$ cat config.mk
export PLATFORM = asap7
export DESIGN_NAME = uart_rx_core
export DESIGN_NICKNAME = d
export VERILOG_FILES = /design/src/rtl/uart_rx_core.sv
export SDC_FILE = /design/constraint.sdc
export NUM_CORES = 1
export LEC_CHECK = 0
export BUFFER_PORTS_ARGS = -buffer_cell BUFx2_ASAP7_75t_R
export CORE_ASPECT_RATIO = 1.4
export CORE_MARGIN = 1.5
export CORE_UTILIZATION = 45
export CORNER = BC
export CTS_CLUSTER_DIAMETER = 5
export CTS_CLUSTER_SIZE = 28
export DETAILED_ROUTE_END_ITERATION = 10
export PLACE_DENSITY_LB_ADDON = 0.3
export RECOVER_POWER = 25
export SLEW_MARGIN = 20
export SYNTH_ARGS = -nofsm -noshare
export SYNTH_HDL_FRONTEND = slang
export SYNTH_SLANG_ARGS = --single-unit
$ cat constraint.sdc
# times in ps, capacitances in fF
create_clock -name clk_i -period 270 [get_ports clk_i]
set_input_delay 13.5 -clock clk_i [delete_from_list [all_inputs] [get_ports clk_i]]
set_output_delay 13.5 -clock clk_i [all_outputs]
set_load 2 [all_outputs]
$ cat src/rtl/uart_rx_core.sv
// 8N1 UART receiver: 2-flop synchroniser, mid-bit sampling at a runtime divisor, stop sample at half+9*cpb after detection.
// Result pulses one cycle after the stop sample; the downstream FIFO never backpressures, so a full FIFO yields an overrun pulse.
module uart_rx_core (
  input  logic        clk_i,
  input  logic        rst_ni,
  input  logic        rx_en_i,
  input  logic [15:0] clks_per_bit_i,
  input  logic        rx_i,
  input  logic        fifo_full_i,
  output logic [7:0]  data_o,
  output logic        wr_en_o,
  output logic        frame_err_o,
  output logic        overrun_o,
  output logic        busy_o
);

  typedef enum logic [1:0] {IDLE, START, DATA, STOP} state_e;

  state_e      state_q;
  logic        s1_q, s2_q, s3_q;
  logic [15:0] cpb_q;
  logic [15:0] cnt_q;
  logic [2:0]  bit_idx_q;
  logic [7:0]  shreg_q;
  logic [7:0]  data_q;
  logic        wr_en_q, frame_err_q, overrun_q;

  logic        fall;
  logic [15:0] half;
  logic [15:0] cnt_inc;

  assign fall    = s3_q & ~s2_q;
  assign half    = cpb_q >> 1;
  assign cnt_inc = cnt_q + 16'd1;

  always_ff @(posedge clk_i or negedge rst_ni) begin
    if (!rst_ni) begin
      state_q     <= IDLE;
      s1_q        <= 1'b1;
      s2_q        <= 1'b1;
      s3_q        <= 1'b1;
      cpb_q       <= 16'd0;
      cnt_q       <= 16'd0;
      bit_idx_q   <= 3'd0;
      shreg_q     <= 8'h00;
      data_q      <= 8'h00;
      wr_en_q     <= 1'b0;
      frame_err_q <= 1'b0;
      overrun_q   <= 1'b0;
    end else begin
      s1_q        <= rx_i;
      s2_q        <= s1_q;
      s3_q        <= s2_q;
      wr_en_q     <= 1'b0;
      frame_err_q <= 1'b0;
      overrun_q   <= 1'b0;

      // Disabling mid-frame silently drops the partial byte.
      if (state_q != IDLE && !rx_en_i) begin
        state_q   <= IDLE;
        cnt_q     <= 16'd0;
        bit_idx_q <= 3'd0;
      end else begin
        case (state_q)
          IDLE: begin
            cnt_q     <= 16'd0;
            bit_idx_q <= 3'd0;
            if (rx_en_i && fall) begin
              state_q <= START;
              cpb_q   <= clks_per_bit_i;
            end
          end
          START: begin
            if (cnt_q == half - 16'd1) begin
              cnt_q   <= 16'd0;
              state_q <= s2_q ? IDLE : DATA;
            end else begin
              cnt_q <= cnt_inc;
            end
          end
          DATA: begin
            if (cnt_q == cpb_q - 16'd1) begin
              shreg_q   <= {s2_q, shreg_q[7:1]};
              cnt_q     <= 16'd0;
              bit_idx_q <= bit_idx_q + 3'd1;
              if (bit_idx_q == 3'd7) begin
                state_q   <= STOP;
                bit_idx_q <= 3'd0;
              end
            end else begin
              cnt_q <= cnt_inc;
            end
          end
          STOP: begin
            if (cnt_q == cpb_q - 16'd1) begin
              state_q <= IDLE;
              cnt_q   <= 16'd0;
              if (!s2_q) begin
                frame_err_q <= 1'b1;
              end else if (fifo_full_i) begin
                overrun_q <= 1'b1;
              end else begin
                wr_en_q <= 1'b1;
                data_q  <= shreg_q;
              end
            end else begin
              cnt_q <= cnt_inc;
            end
          end
          default: begin
            state_q <= IDLE;
          end
        endcase
      end
    end
  end

  assign data_o      = data_q;
  assign wr_en_o     = wr_en_q;
  assign frame_err_o = frame_err_q;
  assign overrun_o   = overrun_q;
  assign busy_o      = (state_q != IDLE);

endmodule

# Word-level counts from Yosys, hierarchy flattened
# Cells that the tools add are included.
dict set report totals {
  ff_bits 59
  in_bits 21
}
dict set report classes {
  reduce_logical 12
  bitwise 4
  mux 30
  n_eq_ne 11
  addsub 4
}
# cell count
set op_table {}
lappend op_table {{16-bit 2-to-1 mux} 3}
lappend op_table {{16-bit case mux with 3 select lines} 1}
lappend op_table {{16-bit equality test} 2}
lappend op_table {{16-bit by 1-bit adder with 16-bit output, second input constant} 1}
lappend op_table {{15-bit by 1-bit subtractor with 16-bit output, second input constant} 1}
lappend op_table {{16-bit by 1-bit subtractor with 16-bit output, second input constant} 1}
lappend op_table {{3-bit inequality test, second input constant} 5}
lappend op_table {{1-bit 2-to-1 mux} 14}
lappend op_table {{2-bit 2-to-1 mux} 7}
lappend op_table {{5-bit AND reduction} 2}
lappend op_table {{3-bit 2-to-1 mux} 3}
lappend op_table {{2-bit case mux with 4 select lines} 1}
lappend op_table {{3-bit case mux with 2 select lines} 1}
lappend op_table {{3-bit AND reduction} 2}
lappend op_table {{2-bit equality test, second input constant} 2}
lappend op_table {{3-bit by 1-bit adder with 3-bit output, second input constant} 1}
lappend op_table {{3-bit equality test, second input constant} 1}
lappend op_table {{1-bit NOT} 3}
lappend op_table {{3-bit nonzero test} 1}
lappend op_table {{2-bit by 1-bit equality test with 1-bit output, second input constant} 1}
lappend op_table {{1-bit logical AND} 2}
lappend op_table {{2-bit logical NOT} 1}
lappend op_table {{2-bit AND reduction} 1}
lappend op_table {{2-bit nonzero test} 1}
lappend op_table {{other kinds (3)} 3}

# Logic depth before layout (Yosys ltp)
dict set report depth {
  word_depth 6
  ltp_mapped 11
}

# Worst setup path after synthesis
# Ideal clock, no wire load.
dict set report synth_path {
  kind {register -> register}
  startpoint {register cpb_q[8]}
  endpoint {register state_q[0]}
  slack_ps -21.9
  arrival_time_ps 286.5
  period_less_slack_ps 291.9
  path_stages_with_launch 12
  t_required_ps 264.7
  path_cell_list {DFFASRHQNx1 BUFx3 AND4x1 BUFx2 AND5x1 XNOR2x2 AO21x1 OR4x2 AO22x2 BUFx6f BUFx6f OA22x2}
}
dict set report synth_via {
  elab_chain_len 4
  word_cells_on_any_way 8
  classes_between {add/sub: 2; eq/ne: 5; reduce/logical: 1}
}
# element line_no
set synth_rtl {}
lappend synth_rtl {{from (decl)} 21} ;# logic [15:0] cpb_q;
lappend synth_rtl {{from (signal assigned)} 70} ;# cpb_q <= clks_per_bit_i;
lappend synth_rtl {{16-bit by 1-bit subtractor with 16-bit output or 15-bit by 1-bit subtractor with 16-bit output (tied branches)} {82, 95, 74}}
lappend synth_rtl {{16-bit equality test, on equally long branches} {82, 95, 74}}
lappend synth_rtl {{3-bit inequality test (no source line)} n/a}
lappend synth_rtl {{5-bit AND reduction (no source line) (*)} n/a}
lappend synth_rtl {{to (signal assigned)} 76} ;# state_q <= s2_q ? IDLE : DATA;
lappend synth_rtl {{to (decl)} 19} ;# state_e state_q;
# Mark *: on every way between the ends. The rest lies on a longest branch, timed or not.
# A chain may end at the register's enable or synchronous reset.

# Worst setup path after layout
dict set report layout_path {
  startpoint {register cpb_q[1]}
  endpoint {register data_q[3], in the netlist data_o[3]}
}
dict set report layout_via {
  elab_chain_len 3
}
# element line_no
set layout_rtl {}
lappend layout_rtl {{16-bit by 1-bit subtractor with 16-bit output} 95} ;# if (cnt_q == cpb_q - 16'd1) begin
lappend layout_rtl {{16-bit equality test} 95}
lappend layout_rtl {{5-bit AND reduction (no source line)} n/a}
lappend layout_rtl {{to (signal assigned)} 104} ;# data_q <= shreg_q;
lappend layout_rtl {{to (decl)} 25} ;# logic [7:0] data_q;
# Every way passes these cells.

==> flow_summary.json <==
{
  "outcome": "finished with violations",
  "violations": "setup timing",
  "crit_fanout": 10,
  "syn_inst": 389,
  "clkTransAtPathRegs_ps": 16,
  "drc": 0,
  "cts_htree_levels": 3,
  "io_buffers": 32,
  "synth.avg_cell_area_um2": 0.1455,
  "start_kind": "flop",
  "skew_ps": 2.939,
  "synth_common_cells": "59 x DFFASRHQNx1, 37 x XNOR2x2, 31 x INVx1",
  "mappedNetlistArea_um2": 56.60,
  "core.rowCount": 48,
  "seq_area_frac_synth": 0.3952,
  "ios": 33,
  "first_global_vias": 3785,
  "dp.final_hpwl_um": 772.5,
  "worstMarginPinSlew_ps": 149.2,
  "synth_most_common_cell": "DFFASRHQNx1",
  "synth_cell_types": 35,
  "clock.fmax_ghz": 3.698,
  "slew_violations": 0,
  "clkSinkCount": 59,
  "drt_wl_total_mm": 1.014,
  "gr-usage-all-layers": 0.06295,
  "antenna_cells": 0,
  "coreArea_um2": 122.5,
  "dieHeight_um": 16.27,
  "setup_slack_ps": -0.4360,
  "yosys-top-cells-area": "DFFASRHQNx1 40%, XNOR2x2 10%, AOI21x1 4.3%, AND3x1 4.2%, OA21x2 4.0%",
  "synth_top_area_share": 0.3952,
  "grt_pass1_wl_mm": 1.655,
  "period_share": 1.002,
  "period_needed_ps": 270.4,
  "total_power_w": 0.001647,
  "wl_per_cell_um": 1.555,
  "setup_viol": 5,
  "arrival_ps": 303,
  "powerDensity_mw_per_mm2": 22950,
  "relSlewSlack": 0.5336,
  "layout-drive-gt1-share": 0.4388,
  "nets": 572,
  "vias_per_cell": 5.948,
  "ant_nets": 0,
  "worstSetupPathType": "reg -> reg",
  "clk_latency_ps": 47,
  "rsz0062_at_grt": "true",
  "synthToLayoutAreaGrowth_pct": 26.76,
  "yosys.area.top_type": "DFFASRHQNx1",
  "cp-end-kind": "flop",
  "drtIter0Drc": 91,
  "tns_ps": -1.467,
  "hp-class": "in -> reg",
  "finish.utilization": 0.5858,
  "p_leak_nw": 41.51,
  "dp_worst_setup_slack_ps": -2.294,
  "timing.max_cap.violations": 0,
  "ys_warn_count": 1,
  "cts_buffers": 9,
  "synthArstFlopShare": 1.000,
  "gp_congestion": 0.5152,
  "irDropWorstVdd_mv": 5.115,
  "synth_ff_type": "DFFASRHQNx1",
  "grt-ovfl-total": 0,
  "die_area_um2": 203.0,
  "cts-root-buf": "BUFx4",
  "die_w_um": 12.48,
  "start_util": 0.4621,
  "finalHoldViolations": 0,
  "ys_seq_elements": 59,
  "fill_cells": 643,
  "vias": 3878,
  "required_ps": 302,
  "dr.pass1.iters": 4,
  "grt_max_degree": 45,
  "clockBufferDepth": 2,
  "cts_tree": "done"
}
-- cells by family (layout without fill, tap and decap cells) --
group / after synthesis / count (layout) / share of synthesized area
buf+inv: 60 / 169 / 0.07007
compound gates: 78 / 78 / 0.1520
xor+xnor: 47 / 47 / 0.1332
other cells: 1 / 59 / 0.0007728
simple gates: 143 / 143 / 0.2465
flops: 59 / 59 / 0.3952
fa+ha+maj: 1 / 1 / 0.002318
-- final cells by class --
type                       count  area (µm²)  area share
tie                           59       2.581     0.03597
tap                           96       2.799     0.03902
clock buffer                  14       1.852     0.02581
clock inverter                 2      0.1750    0.002439
sequential                    59       22.37      0.3117
inverter                      31       1.371     0.01910
timing repair buffer         122       10.12      0.1410
multi-input combinational    269       30.49      0.4249
-- state kept, by name, summed over array words and instances (netlist names) --
signal       flops
data_o           8
s2_q             1
frame_err_o      1
cnt_q           16
cpb_q           16
s1_q             1
bit_idx_q        3
wr_en_o          1
shreg_q          8
s3_q             1
overrun_o        1
state_q          2
-- per-stage QoR --
stage / area, µm² / hold WS [ps] / std cells
after CTS: 71.06 / 0.2295 / 643
after floorplan: 59.43 / -12.29 / 447
after global placement: 66.11 / 14.68 / 588
final: 71.75 / 2.187 / 652
after detailed placement: 66.11 / 14.67 / 588
after global routing: 71.75 / 0.1481 / 652
-- placed cells by master (no fill, tap or decap), types with 10 or more instances in the layout --
master       netlist  routed
BUFx2             19      78
BUFx6f             5      10
OR3x1             16      16
AND3x1            27      27
XNOR2x2           37      37
OA21x2            22      22
AND4x1            12      10
AO21x1            22      22
NAND2x1           18      18
AOI21x1           21      21
TIEHIx1            1      59
BUFx3              3      34
INVx1             31      30
AND2x2            13      13
DFFASRHQNx1       59      59
XOR2x2            10      10
NOR2x1            24      23
-- path summary, 6_finish.rpt --
path | from | to | slack (ps) | cells after the start
max | cpb_q[1] | data_o[3] | -0.4 | 8
min | clks_per_bit_i[9] | cpb_q[9] | 2 | 4
max reg2reg | cpb_q[1] | data_o[3] | -0.4 | 8
min reg2reg | s1_q | s2_q | 32 | 1
max in group asynchronous | rst_ni | cpb_q[12] | 195 | 3
min in group asynchronous | rst_ni | shreg_q[7] | 6 | 2
-- timing repair --
item,in CTS,in global routing
endpoints found under the setup margin,24,38
hold endpoints to repair,41,7
cloned,0,1
setup buffers,0,1
pin swaps,2,8
hold buffers,39,7
resized for setup,3,1
-- report_power, final --
| part | internal, W | switching (W) |
|---|---|---|
| Combinational | 0.000526 | 0.000413 |
| Sequential | 0.000348 | 0.0000598 |
| Clock | 0.000174 | 0.000126 |
-- routing by layer --
layer  vias up  track usage  routed length (µm)
M7           -            0                   0
M6           0            0                   0
M5           0      0.01970                  21
M4          16      0.02118                  61
M3         117       0.1422                 566
M2        2158       0.1200                 364
M1        1587            -                   -
-- critical path, stage by stage, from the launching register on --
cell,delay [ps]
DFFASRHQNx1,50
AND5x2,40
AND4x1,27
XNOR2x2,25
OR3x1,24
OR5x1,39
BUFx3,21
OA21x2,18
AOI21x1,8
Power figures use the tool's default switching activity.
